--- config.mk ---
export PLATFORM = ihp-sg13g2
export DESIGN_NAME = tft_region_req_flat
export DESIGN_NICKNAME = d
export VERILOG_FILES = /design/src/rtl/tft_region_if.sv /design/src/rtl/tft_region_req.sv /design/src/flat_wrapper.sv
export SDC_FILE = /design/constraint.sdc
export NUM_CORES = 1
export LEC_CHECK = 0
export ABC_AREA = 1
export BUFFER_PORTS_ARGS = -buffer_cell sg13g2_buf_2
export CAP_MARGIN = 20
export CORE_UTILIZATION = 32
export CTS_CLUSTER_DIAMETER = 30
export DETAILED_ROUTE_END_ITERATION = 8
export GPL_TIMING_DRIVEN = 0
export HOLD_SLACK_MARGIN = 0.12
export PLACE_DENSITY = 0.83
export REMOVE_ABC_BUFFERS = 1
export SLEW_MARGIN = 20
export SYNTH_ARGS = -nofsm -noshare
export SYNTH_HDL_FRONTEND = slang
export SYNTH_SLANG_ARGS = --single-unit
--- constraint.sdc ---
create_clock -name clk_vga -period 0.98 [get_ports clk_vga]
set_clock_uncertainty 0.1 [all_clocks]
set_input_delay 0.245 -clock clk_vga [delete_from_list [all_inputs] [get_ports clk_vga]]
set_output_delay 0.245 -clock clk_vga [all_outputs]
set_load 0.02 [all_outputs]
--- src/rtl/tft_region_if.sv ---
// Pixel-coordinate and region-request bundle between the TFT timing driver and the pixel mux.
// The master drives the coordinates; the slave (region decoder) returns one-hot requests and local counts.
interface tft_region_if;
  logic        tft_de;
  logic [10:0] tft_x;
  logic [10:0] tft_y;
  logic        frame_start;
  logic        tft_req_veneno;
  logic [10:0] hcount_veneno;
  logic [10:0] vcount_veneno;
  logic        tft_req_xiaofang;
  logic [10:0] hcount_xiaofang;
  logic [10:0] vcount_xiaofang;
  logic        tft_req_num;
  logic [10:0] hcount_num;
  logic [10:0] vcount_num;
  logic        tft_req_image;

  modport master (
    output tft_de, tft_x, tft_y, frame_start,
    input  tft_req_veneno, hcount_veneno, vcount_veneno,
    input  tft_req_xiaofang, hcount_xiaofang, vcount_xiaofang,
    input  tft_req_num, hcount_num, vcount_num, tft_req_image
  );

  modport slave (
    input  tft_de, tft_x, tft_y, frame_start,
    output tft_req_veneno, hcount_veneno, vcount_veneno,
    output tft_req_xiaofang, hcount_xiaofang, vcount_xiaofang,
    output tft_req_num, hcount_num, vcount_num, tft_req_image
  );
endinterface

--- src/rtl/tft_region_req.sv ---
// Decodes active-pixel coordinates into four one-hot, registered screen-region requests.
// Define XF_MOTION_EN to build the bouncing-logo FSM; otherwise the logo sits at XF_X0/XF_Y0.
module tft_region_req #(
  parameter int H_ACT   = 800,
  parameter int V_ACT   = 480,
  parameter int VEN_X0  = 16,  parameter int VEN_Y0 = 16,
  parameter int VEN_W   = 48,  parameter int VEN_H  = 16,
  parameter int XF_X0   = 400, parameter int XF_Y0  = 200,
  parameter int XF_W    = 32,  parameter int XF_H   = 32,
  parameter int NUM_X0  = 16,  parameter int NUM_Y0 = 40,
  parameter int NUM_W   = 8,   parameter int NUM_H  = 16,
  parameter int IMG_X0  = 240, parameter int IMG_Y0 = 120,
  parameter int IMG_W   = 320, parameter int IMG_H  = 240,
  parameter int XF_STEP = 2
) (
  input  logic         clk_vga,
  input  logic         rst,
  tft_region_if.slave  bus
);

  localparam logic [1:0] DOWN_RIGHT = 2'b00;
  localparam logic [1:0] DOWN_LEFT  = 2'b01;
  localparam logic [1:0] UP_RIGHT   = 2'b10;
  localparam logic [1:0] UP_LEFT    = 2'b11;

  localparam logic [10:0] XF_X0_C = 11'(XF_X0);
  localparam logic [10:0] XF_Y0_C = 11'(XF_Y0);

  function automatic logic in_rect(input logic [11:0] px, input logic [11:0] py,
                                   input logic [11:0] x0, input logic [11:0] y0,
                                   input logic [11:0] w,  input logic [11:0] h);
    return (px >= x0) && (px < x0 + w) && (py >= y0) && (py < y0 + h);
  endfunction

  logic [10:0] xf_x, xf_y;

`ifdef XF_MOTION_EN
  localparam logic [11:0] STEP  = 12'(XF_STEP);
  localparam logic [10:0] X_MAX = 11'(H_ACT - XF_W);
  localparam logic [10:0] Y_MAX = 11'(V_ACT - XF_H);

  logic [10:0] xf_x_q, xf_x_d, xf_y_q, xf_y_d;
  logic [1:0]  dir_q, dir_d;
  logic        left_c, up_c, left_n, up_n;

  always_comb begin
    left_c = (dir_q == DOWN_LEFT) || (dir_q == UP_LEFT);
    up_c   = (dir_q == UP_RIGHT)  || (dir_q == UP_LEFT);
    left_n = left_c;
    up_n   = up_c;
    xf_x_d = xf_x_q;
    xf_y_d = xf_y_q;
    if (bus.frame_start) begin
      // Clamp to the edge on overshoot and reverse that axis in the same update.
      if (!left_c) begin
        if ({1'b0, xf_x_q} + STEP > {1'b0, X_MAX}) begin xf_x_d = X_MAX; left_n = 1'b1; end
        else xf_x_d = xf_x_q + STEP[10:0];
      end else if ({1'b0, xf_x_q} < STEP) begin xf_x_d = '0; left_n = 1'b0; end
      else xf_x_d = xf_x_q - STEP[10:0];
      if (!up_c) begin
        if ({1'b0, xf_y_q} + STEP > {1'b0, Y_MAX}) begin xf_y_d = Y_MAX; up_n = 1'b1; end
        else xf_y_d = xf_y_q + STEP[10:0];
      end else if ({1'b0, xf_y_q} < STEP) begin xf_y_d = '0; up_n = 1'b0; end
      else xf_y_d = xf_y_q - STEP[10:0];
    end
    case ({up_n, left_n})
      2'b00:   dir_d = DOWN_RIGHT;
      2'b01:   dir_d = DOWN_LEFT;
      2'b10:   dir_d = UP_RIGHT;
      default: dir_d = UP_LEFT;
    endcase
  end

  always_ff @(posedge clk_vga or posedge rst) begin
    if (rst) begin
      xf_x_q <= XF_X0_C;
      xf_y_q <= XF_Y0_C;
      dir_q  <= DOWN_RIGHT;
    end else begin
      xf_x_q <= xf_x_d;
      xf_y_q <= xf_y_d;
      dir_q  <= dir_d;
    end
  end

  assign xf_x = xf_x_q;
  assign xf_y = xf_y_q;
`else
  assign xf_x = XF_X0_C;
  assign xf_y = XF_Y0_C;
`endif

  logic [11:0] px, py;
  logic        hit_ven, hit_xf, hit_num, hit_img;
  logic        req_ven_d, req_xf_d, req_num_d, req_img_d;
  logic        req_ven_q, req_xf_q, req_num_q, req_img_q;
  logic [10:0] hv_d, vv_d, hx_d, vx_d, hn_d, vn_d;
  logic [10:0] hv_q, vv_q, hx_q, vx_q, hn_q, vn_q;

  assign px      = {1'b0, bus.tft_x};
  assign py      = {1'b0, bus.tft_y};
  assign hit_ven = in_rect(px, py, 12'(VEN_X0), 12'(VEN_Y0), 12'(VEN_W), 12'(VEN_H));
  assign hit_xf  = in_rect(px, py, {1'b0, xf_x}, {1'b0, xf_y}, 12'(XF_W), 12'(XF_H));
  assign hit_num = in_rect(px, py, 12'(NUM_X0), 12'(NUM_Y0), 12'(NUM_W), 12'(NUM_H));
  assign hit_img = in_rect(px, py, 12'(IMG_X0), 12'(IMG_Y0), 12'(IMG_W), 12'(IMG_H));

  // Priority chain keeps the requests one-hot; only the winner gets non-zero counts.
  always_comb begin
    {req_ven_d, req_xf_d, req_num_d, req_img_d} = '0;
    {hv_d, vv_d, hx_d, vx_d, hn_d, vn_d} = '0;
    if (bus.tft_de) begin
      if (hit_img) req_img_d = 1'b1;
      else if (hit_num) begin
        req_num_d = 1'b1;
        hn_d = bus.tft_x - 11'(NUM_X0);
        vn_d = bus.tft_y - 11'(NUM_Y0);
      end else if (hit_xf) begin
        req_xf_d = 1'b1;
        hx_d = bus.tft_x - xf_x;
        vx_d = bus.tft_y - xf_y;
      end else if (hit_ven) begin
        req_ven_d = 1'b1;
        hv_d = bus.tft_x - 11'(VEN_X0);
        vv_d = bus.tft_y - 11'(VEN_Y0);
      end
    end
  end

  always_ff @(posedge clk_vga or posedge rst) begin
    if (rst) begin
      {req_ven_q, req_xf_q, req_num_q, req_img_q} <= '0;
      {hv_q, vv_q, hx_q, vx_q, hn_q, vn_q} <= '0;
    end else begin
      {req_ven_q, req_xf_q, req_num_q, req_img_q} <= {req_ven_d, req_xf_d, req_num_d, req_img_d};
      {hv_q, vv_q, hx_q, vx_q, hn_q, vn_q} <= {hv_d, vv_d, hx_d, vx_d, hn_d, vn_d};
    end
  end

  assign bus.tft_req_veneno   = req_ven_q;
  assign bus.hcount_veneno    = hv_q;
  assign bus.vcount_veneno    = vv_q;
  assign bus.tft_req_xiaofang = req_xf_q;
  assign bus.hcount_xiaofang  = hx_q;
  assign bus.vcount_xiaofang  = vx_q;
  assign bus.tft_req_num      = req_num_q;
  assign bus.hcount_num       = hn_q;
  assign bus.vcount_num       = vn_q;
  assign bus.tft_req_image    = req_img_q;

endmodule
--- src/flat_wrapper.sv ---
// flat-port wrapper written by rule: the top's interface ports become plain ports
module tft_region_req_flat 
#(
  parameter int H_ACT   = 800,
  parameter int V_ACT   = 480,
  parameter int VEN_X0  = 16,  parameter int VEN_Y0 = 16,
  parameter int VEN_W   = 48,  parameter int VEN_H  = 16,
  parameter int XF_X0   = 400, parameter int XF_Y0  = 200,
  parameter int XF_W    = 32,  parameter int XF_H   = 32,
  parameter int NUM_X0  = 16,  parameter int NUM_Y0 = 40,
  parameter int NUM_W   = 8,   parameter int NUM_H  = 16,
  parameter int IMG_X0  = 240, parameter int IMG_Y0 = 120,
  parameter int IMG_W   = 320, parameter int IMG_H  = 240,
  parameter int XF_STEP = 2
)
  (clk_vga, rst, bus_tft_de, bus_tft_x, bus_tft_y, bus_frame_start, bus_tft_req_veneno, bus_hcount_veneno, bus_vcount_veneno, bus_tft_req_xiaofang, bus_hcount_xiaofang, bus_vcount_xiaofang, bus_tft_req_num, bus_hcount_num, bus_vcount_num, bus_tft_req_image);
  tft_region_if bus_i ();
  input  logic clk_vga;
  input  logic rst;
  input wire logic [$bits(bus_i.tft_de)-1:0] bus_tft_de;
  input wire logic [$bits(bus_i.tft_x)-1:0] bus_tft_x;
  input wire logic [$bits(bus_i.tft_y)-1:0] bus_tft_y;
  input wire logic [$bits(bus_i.frame_start)-1:0] bus_frame_start;
  output wire logic [$bits(bus_i.tft_req_veneno)-1:0] bus_tft_req_veneno;
  output wire logic [$bits(bus_i.hcount_veneno)-1:0] bus_hcount_veneno;
  output wire logic [$bits(bus_i.vcount_veneno)-1:0] bus_vcount_veneno;
  output wire logic [$bits(bus_i.tft_req_xiaofang)-1:0] bus_tft_req_xiaofang;
  output wire logic [$bits(bus_i.hcount_xiaofang)-1:0] bus_hcount_xiaofang;
  output wire logic [$bits(bus_i.vcount_xiaofang)-1:0] bus_vcount_xiaofang;
  output wire logic [$bits(bus_i.tft_req_num)-1:0] bus_tft_req_num;
  output wire logic [$bits(bus_i.hcount_num)-1:0] bus_hcount_num;
  output wire logic [$bits(bus_i.vcount_num)-1:0] bus_vcount_num;
  output wire logic [$bits(bus_i.tft_req_image)-1:0] bus_tft_req_image;
  assign bus_i.tft_de = bus_tft_de;
  assign bus_i.tft_x = bus_tft_x;
  assign bus_i.tft_y = bus_tft_y;
  assign bus_i.frame_start = bus_frame_start;
  assign bus_tft_req_veneno = bus_i.tft_req_veneno;
  assign bus_hcount_veneno = bus_i.hcount_veneno;
  assign bus_vcount_veneno = bus_i.vcount_veneno;
  assign bus_tft_req_xiaofang = bus_i.tft_req_xiaofang;
  assign bus_hcount_xiaofang = bus_i.hcount_xiaofang;
  assign bus_vcount_xiaofang = bus_i.vcount_xiaofang;
  assign bus_tft_req_num = bus_i.tft_req_num;
  assign bus_hcount_num = bus_i.hcount_num;
  assign bus_vcount_num = bus_i.vcount_num;
  assign bus_tft_req_image = bus_i.tft_req_image;
  tft_region_req #(.H_ACT(H_ACT), .V_ACT(V_ACT), .VEN_X0(VEN_X0), .VEN_Y0(VEN_Y0), .VEN_W(VEN_W), .VEN_H(VEN_H), .XF_X0(XF_X0), .XF_Y0(XF_Y0), .XF_W(XF_W), .XF_H(XF_H), .NUM_X0(NUM_X0), .NUM_Y0(NUM_Y0), .NUM_W(NUM_W), .NUM_H(NUM_H), .IMG_X0(IMG_X0), .IMG_Y0(IMG_Y0), .IMG_W(IMG_W), .IMG_H(IMG_H), .XF_STEP(XF_STEP)) u_core (.clk_vga(clk_vga), .rst(rst), .bus(bus_i));
endmodule
==> flow_metrics.tcl, run 1 <==
set metrics [dict create \
    crit_arrival_ns 0.92 \
    cts_made_buffers 5 \
    p_leak_nw 220 \
    area_growth_pct 30.2 \
    final_area_um2 2610 \
    die_h_um 114 \
    track_usage_pct 4.79 \
    timing.final.crit_share_pct 98.0 \
    drive_gt1_share_pct 35.7 \
    power.total_w 0.00163 \
    grt_first_pass_wirelength_mm 6.57 \
    preCtsSetupSlack_ns -0.451 \
    syn_avg_cell_area_um2 13.4 \
    drt_iter0_drc 34 \
    ir_worst_vdd_mv 2.99 \
    gr-total-overflow 0 \
    hold_viol 0 \
    antenna_found_initial 0 \
    p_switching_w 0.000295 \
    netlist_area_um2 2010 \
    timing.final.crit_period_ns 0.960 \
    worst_slack_ns 0.0199 \
    cp.required_ns 0.94 \
    vias_per_cell 3.95 \
    synth_cells 150 \
    power_frac_seq_pct 67.5 \
    ant_nets 0 \
    wirelength_metal2_mm 2.04 \
    antenna_cells 0 \
    top_layer_used "Metal4" \
    htreeDepth 2 \
    routed_wl_mm 4.43 \
    core-area_um2 5950 \
    timing.fmax_mhz 1040 \
    rsz0062_at_grt "true" \
    setup_viol 0 \
    wl_metal4_um 7 \
    cp-end-kind "flip-flop" \
    hold_ws_ns 0.129 \
    dr.pass1.iters 4 \
    rows 20 \
    cap_viol_max_count 0 \
    pin_count 96 \
    hold_path.class "input pin to flip-flop" \
    power.density_nw_per_um2 625 \
    clk_pin_slew_ns 0.04 \
    die-area_um2 13000 \
    holdPathStages 3 \
    tightest_slew_ns 0.224 \
    max-slew-margin-rel_pct 91.0 \
    gp_congestion 0.604 \
    comb_power_share_pct 11.4 \
    swShare_pct 18.0 \
    yosys_warnings 1 \
    clock-sinks 20 \
    place_hpwl_mm 3.80 \
    via_count 829 \
    cell_internal_pwr_w 0.00134 \
    start_util_pct 33.7 \
    clkPwrFrac_pct 21.1 \
    drc_errors 0 \
    cts-root-buf "buf_4" \
    port_buffers 44 \
    finalNetCount 238 \
    ys_seq_area_share_pct 48.8 \
    outcome "completed" \
    critPathKind "input pin to flip-flop" \
    ys_types 17 \
    drv_fanout 0 \
    dpl_cell_area_um2 2410 \
    slew_violations 0 \
    ys_ff_latch 20 \
    clock_tree.buffer_depth 2 \
    cts_tree "built" \
    fp.dieW_um 114 \
    route.metal3.wl_mm 2.38 \
    grt_max_degree 9 \
    fillers 376 \
    wire_per_inst_um 21.1 \
    worstPathMaxFanout 3 \
    startpoint_type "input pin" \
    grt_pass1_vias 951 \
    tap-cell-count 0 \
]
per-layer routing:
metal   track usage, %  up-vias
Metal5               0        -
Metal4               0        0
Metal3            8.67        4
Metal2            10.7      341
Metal1               -      484
path summary, 6_finish.rpt:
check | slack, ns | from | endpoint
worst max-delay path | 0.02 | bus_tft_y[8] | u_core.bus.vcount_veneno[0]
max in group asynchronous | 0.16 | rst | u_core.bus.hcount_veneno[1]
worst min-delay path | 0.13 | bus_tft_x[3] | u_core.bus.hcount_veneno[3]
min in group asynchronous | 0.32 | rst | u_core.bus.vcount_veneno[1]
cell families (layout without fill, tap and decap cells):
logic type,Yosys count,after routing,share of synthesized area (%)
AND/OR/NAND/NOR,53,53,23.8
buffers and inverters,73,84,25.7
flip-flops,20,20,48.8
other,1,50,0.362
AO/OA/AOI/OAI,3,3,1.36
synthesized netlist by cell type (all sizes together):
master   n  area [um2]
buf     51         386
inv     22         129
dfrbpq  20         980
nand2   19         149
o21ai    3        27.2
nand3    1        9.07
nand2b   2        29.0
nand3b   1        12.7
nor2    21         196
nor3     8        72.6
tielo    1        7.26
nor2b    1        9.07
layout by cell type (no fill, tap or decap):
master         Yosys  final
nor3_1             8      8
o21ai_1            3      3
inv_1             19     18
dfrbpq_1          20     20
buf_4              0      5
buf_1             50      7
inv_4              1      1
nor2b_1            1      1
dlygate4sd3_1      0      3
nand2b_2           2      2
nor2_2            12     13
nor2_1             9      8
buf_8              1      2
tielo              1     50
buf_2              0     45
nand3b_1           1      1
nand2_2            3      4
inv_2              2      3
nand3_1            1      1
nand2_1           16     15
metrics by stage:
step	std cells	utilization (%)	TNS, ns
3_5_place_dp	197	40.5	-5.47
5_1_grt	210	43.9	-0.00892
6_report	210	43.9	0
2_1_floorplan	148	-	-0.393
4_1_cts	205	42.7	-0.00368
3_3_place_gp	192	39.9	-4.78
flip-flops by register name, summed over array words and instances, names as in the netlist:
signal and count:
u_core.bus.tft_req_num 1, u_core.bus.hcount_num 3, u_core.bus.vcount_num 4, u_core.bus.vcount_veneno 4, u_core.bus.hcount_veneno 6, u_core.bus.tft_req_veneno 1
u_core.bus.tft_req_image 1
layout make-up:
cell class              instances  area [um2]  share of cell area, %
clock buffers                   5        72.6                   2.78
tie cells                      50         363                   13.9
repair buffers                 57         555                   21.2
flip-flops and latches         20         980                   37.5
multi-input cells              56         512                   19.6
inverters                      22         131                   5.00
power by group through the flow:
stage | registers [W] | logic [W] | clock network [W]
global route | 0.00110 | 0.000205 | 0.000394
CTS | 0.00110 | 0.000171 | 0.000353
detailed placement | 0.00112 | 0.000166 | 0
global placement | 0.00112 | 0.000160 | 0
floorplan | 0.00112 | 0.000116 | 0
finish | 0.00110 | 0.000185 | 0.000345
what timing repair did:
action | CTS | global route
hold buffers | 2 | 1
pin swaps | 0 | 1
resized for setup | 5 | 5
hold endpoints to repair | 2 | 1
setup endpoints to repair | 11 | 19
setup buffers | 1 | 4
worst max-delay path, cell delays in order:
cell and delay (ns):
buf_2 0.06, inv_1 0.04, nand2_2 0.05, nor2_2 0.08
nand2_2 0.09, buf_8 0.09, nand2b_2 0.11, buf_2 0.11
nor2_2 0.05
Note: power is estimated with default switching activity, not from simulation.
==> run 2, diff against run 1 <==
CELL_PAD_IN_SITES_DETAIL_PLACEMENT = 2   (was unset)
CELL_PAD_IN_SITES_GLOBAL_PLACEMENT = 2   (was unset)
CORE_UTILIZATION = 17   (was 32)
==> flow_metrics.tcl, run 2 (synthesis gave the netlist of run 1 again) <==
set metrics [dict create \
    fp.dieW_um 144 \
    core-area_um2 11400 \
    clk_pin_slew_ns 0.04 \
    port_buffers 44 \
    start_util_pct 17.6 \
    ant_nets 0 \
    htreeDepth 2 \
    startpoint_type "input pin" \
    timing.final.crit_share_pct 96.8 \
    final_area_um2 2640 \
    setup_viol 0 \
    final_common_cell "tielo" \
    timing.final.crit_period_ns 0.949 \
    antenna_cells 0 \
    final_cell_mix "tielo (50), buf_2 (45), dfrbpq_1 (20)" \
    antenna_found_initial 0 \
    worstPathMaxFanout 3 \
    hold_viol 0 \
    grt_max_degree 9 \
    die_h_um 144 \
    routed_wl_mm 5.46 \
    clock_tree.buffer_depth 2 \
    vias_per_cell 3.91 \
    ir_worst_vdd_mv 7.92 \
    outcome "completed" \
    slew_violations 0 \
    critPathKind "input pin to flip-flop" \
    wire_per_inst_um 25.9 \
    drive_gt1_share_pct 36.0 \
    area_growth_pct 31.6 \
    cts_made_buffers 5 \
    timing.fmax_mhz 1050 \
    rows 28 \
    pin_count 96 \
    max-slew-margin-rel_pct 91.1 \
    finalNetCount 239 \
    gp_congestion 0.559 \
    cp-end-kind "flip-flop" \
    final_cell_count_no_fill 211 \
    tap-cell-count 0 \
    drc_errors 0 \
    power.total_w 0.00165 \
    drv_fanout 0 \
    dpl_cell_area_um2 2410 \
    via_count 826 \
    clock-sinks 20 \
    track_usage_pct 3.49 \
    place_inst 197 \
    p_leak_nw 549 \
    gr-total-overflow 0 \
    cp.required_ns 0.95 \
    cts_tree "built" \
    finalCoreUtilization_pct 23.1 \
    power.density_nw_per_um2 624 \
    die-area_um2 20600 \
    tightest_slew_ns 0.222 \
    place_hpwl_mm 4.78 \
    crit_arrival_ns 0.92 \
    cap_viol_max_count 0 \
    hold_path.class "input pin to flip-flop" \
    largest_reg_flops 6 \
    cts-root-buf "buf_4" \
    grt_first_pass_wirelength_mm 7.37 \
    drt_iter0_drc 24 \
    grt_pass1_vias 997 \
    dr.pass1.iters 4 \
]
## run 2: cell types whose count changed in the layout (fill, tap and decap cells not counted)
cell	before	now
buf_8	2	3
nor2_1	8	9
nor2_2	13	12
buf_1	7	6
buf_4	5	6
## run 2: per-layer routing
layer,wire (um),GRT usage (%)
Metal4,0,0
Metal5,0,0
Metal2,2760,7.94
Metal3,2700,6.21
## run 2: worst paths after layout
path / cells after the start / to / slack (ns) / startpoint
setup / recovery: 9 / u_core.bus.hcount_veneno[2] / 0.03 / bus_tft_x[10]
hold / removal: 3 / u_core.bus.vcount_veneno[1] / 0.13 / bus_tft_y[1]
max in group asynchronous: 4 / u_core.bus.vcount_num[3] / 0.16 / rst
min in group asynchronous: 3 / u_core.bus.vcount_num[1] / 0.33 / rst
## run 2: report_power, final
group	internal [W]	total (W)	switching (W)
Sequential	0.00110	0.00110	0.0000000814
Clock	0.000187	0.000354	0.000166
Combinational	0.0000521	0.000192	0.000140
## run 2: critical path: stages
cell and delay, ns:
buf_2 0.07, nor2_2 0.06, inv_1 0.05, nor2_2 0.05, nand2_2 0.08, buf_8 0.09
nand2b_2 0.12, buf_2 0.11, nor2_2 0.05
## run 2: layout make-up
cell class / instances / area, um2
Sequential cell: 20 / 980
Inverter: 22 / 131
Tie cell: 50 / 363
Fill cell: 864 / 8790
Clock buffer: 5 / 72.6
Timing Repair Buffer: 58 / 586
Multi-Input combinational cell: 56 / 508
## run 2: metrics by stage
stage               setup slack, ns  hold WS [ns]  setup TNS (ns)
floorplan                   -0.0484         0.199          -0.393
global placement             -0.281         0.288           -5.16
detailed placement           -0.462         0.287           -6.15
CTS                       -0.000983         0.126       -0.000983
global route                -0.0257         0.123          -0.112
finish                       0.0312         0.129               0
## run 2: what timing repair did
action                                 CTS  global route
setup endpoints to repair               11            18
resized for setup                        5             5
endpoints found under the hold margin    4             0
setup buffers                            1             5
hold buffers                             3             0
pin swaps                                0             5
==> run 3, diff against run 2 <==
ABC_AREA = unset   (was 1)
PLACE_DENSITY = 0.82   (was 0.83)
==> flow_metrics.tcl, run 3 <==
set metrics [dict create \
    worstPathMaxFanout 6 \
    outcome "completed" \
    largest_reg_flops 6 \
    cts_made_buffers 5 \
    drc_errors 0 \
    core-area_um2 10700 \
    preCtsSetupSlack_ns -0.291 \
    area_growth_pct 38.4 \
    finalNetCount 209 \
    grt_first_pass_wirelength_mm 7.55 \
    power.density_nw_per_um2 631 \
    yosysMostFrequentCell "buf_1" \
    cp.required_ns 0.95 \
    timing.final.crit_share_pct 97.6 \
    track_usage_pct 3.67 \
    startpoint_type "input pin" \
    clock_tree.buffer_depth 2 \
    grt_max_degree 9 \
    wl_metal4_um 0 \
    clock-sinks 20 \
    max-slew-margin-rel_pct 91.8 \
    netlist_area_um2 1890 \
    ir_worst_vdd_mv 5.66 \
    worst_slack_ns 0.0232 \
    place_hpwl_mm 4.52 \
    hold_ws_ns 0.125 \
    yosys-top-cells-area "dfrbpq_1 (52%), buf_1 (20%), and3_1 (8.7%)" \
    synth_common_cells "buf_1 (51), dfrbpq_1 (20), and3_1 (13), and2_1 (4)" \
    finalCoreUtilization_pct 24.4 \
    wire_per_inst_um 29.4 \
    hold_viol 0 \
    cts_tree "built" \
    p_leak_nw 515 \
    slew_violations 0 \
    critPathKind "input pin to flip-flop" \
    tns_ns 0 \
    setup_viol 0 \
    synth_top_area_share_pct 51.8 \
    ys_types 25 \
    drive_gt1_share_pct 34.3 \
    synth_flop_cell "dfrbpq_1" \
    htreeDepth 2 \
    antenna_cells 0 \
    route.metal3.wl_mm 2.67 \
    tap-cell-count 0 \
    rsz0062_at_grt "true" \
    gp_congestion 0.596 \
    syn_avg_cell_area_um2 15.8 \
    yosys.area.top_type "dfrbpq_1" \
    crit_arrival_ns 0.92 \
    port_buffers 44 \
    yosys_warnings 1 \
    via_count 754 \
    gr-total-overflow 0 \
    cp-end-kind "flip-flop" \
    synth_cells 120 \
    pin_count 96 \
    ys_ff_latch 20 \
    fp.dieW_um 141 \
    hold_path.class "input pin to flip-flop" \
    ys_seq_area_share_pct 51.8 \
    timing.fmax_mhz 1050 \
    dr.pass1.iters 3 \
    die-area_um2 19700 \
    final_cell_mix "tielo (50), buf_2 (44), dfrbpq_1 (20)" \
    routed_wl_mm 5.32 \
    clk_pin_slew_ns 0.04 \
    start_util_pct 17.6 \
    wirelength_metal2_mm 2.65 \
    cap_viol_max_count 0 \
    die_h_um 141 \
    final_cell_count_no_fill 181 \
    place_inst 166 \
    ant_nets 0 \
    final_common_cell "tielo" \
    rows 27 \
    grt_pass1_vias 928 \
    drt_iter0_drc 33 \
    cts-root-buf "buf_4" \
    antenna_found_initial 0 \
    drv_fanout 0 \
    timing.final.crit_period_ns 0.957 \
    tightest_slew_ns 0.205 \
    vias_per_cell 4.17 \
]
## run 3: final timing paths
kind,from,endpoint,slack (ns),depth (start not counted)
worst max-delay path,bus_tft_y[6],u_core.bus.hcount_num[0],0.02,6
worst min-delay path,bus_tft_y[3],u_core.bus.vcount_num[3],0.13,2
max in group asynchronous,rst,u_core.bus.tft_req_num,0.10,4
min in group asynchronous,rst,u_core.bus.vcount_veneno[2],0.22,2
## run 3: final cells by class
| cell class | instances | area, um2 |
|---|---|---|
| Timing Repair Buffer | 59 | 682 |
| Sequential cell | 20 | 980 |
| Tie cell | 50 | 363 |
| Fill cell | 774 | 8110 |
| Inverter | 3 | 16.3 |
| Multi-Input combinational cell | 44 | 506 |
| Clock buffer | 5 | 72.6 |
## run 3: cells by family (layout without fill, tap and decap cells)
kind of cell           Yosys count  count (layout)  share of synthesized area (%)
buffers and inverters           55              67                           21.2
AND/OR/NAND/NOR                 40              40                           24.4
flip-flops                      20              20                           51.8
AO/OA/AOI/OAI                    3               3                           1.53
other                            1              50                          0.384
XOR/XNOR                         1               1                          0.767
## run 3: layer usage
| layer | share of wire (%) | global-route usage (%) | vias up |
|---|---|---|---|
| Metal5 | 0 | 0 | - |
| Metal1 | - | - | 433 |
| Metal2 | 50 | 8.47 | 321 |
| Metal3 | 50 | 6.41 | 0 |
| Metal4 | 0 | 0 | 0 |
## run 3: repair_timing
action	CTS	global route
hold buffers	7	0
setup buffers	2	1
pin swaps	3	3
hold endpoints to repair	11	0
gates resized for setup	3	6
setup endpoints to repair	17	23
gates cloned	0	0
## run 3: power breakdown
| part | internal, W | total (W) | switching [W] |
|---|---|---|---|
| registers | 0.00110 | 0.00110 | 0.0000000670 |
| clock network | 0.000187 | 0.000351 | 0.000164 |
| logic | 0.0000661 | 0.000199 | 0.000132 |
| total | 0.00136 | 0.00165 | 0.000296 |
## run 3: worst max-delay path, stage by stage
cell and delay, ns:
buf_16 0.06, nor4_2 0.16, nand2_1 0.15, nor2_2 0.10, buf_8 0.09, and3_1 0.12
## run 3: metrics by stage
| step | power (W) | area [um2] |
|---|---|---|
| after floorplan | 0.00121 | 1860 |
| after global placement | 0.00126 | 2260 |
| after detailed placement | 0.00127 | 2300 |
| after CTS | 0.00164 | 2540 |
| after global routing | 0.00171 | 2620 |
| final | 0.00165 | 2620 |
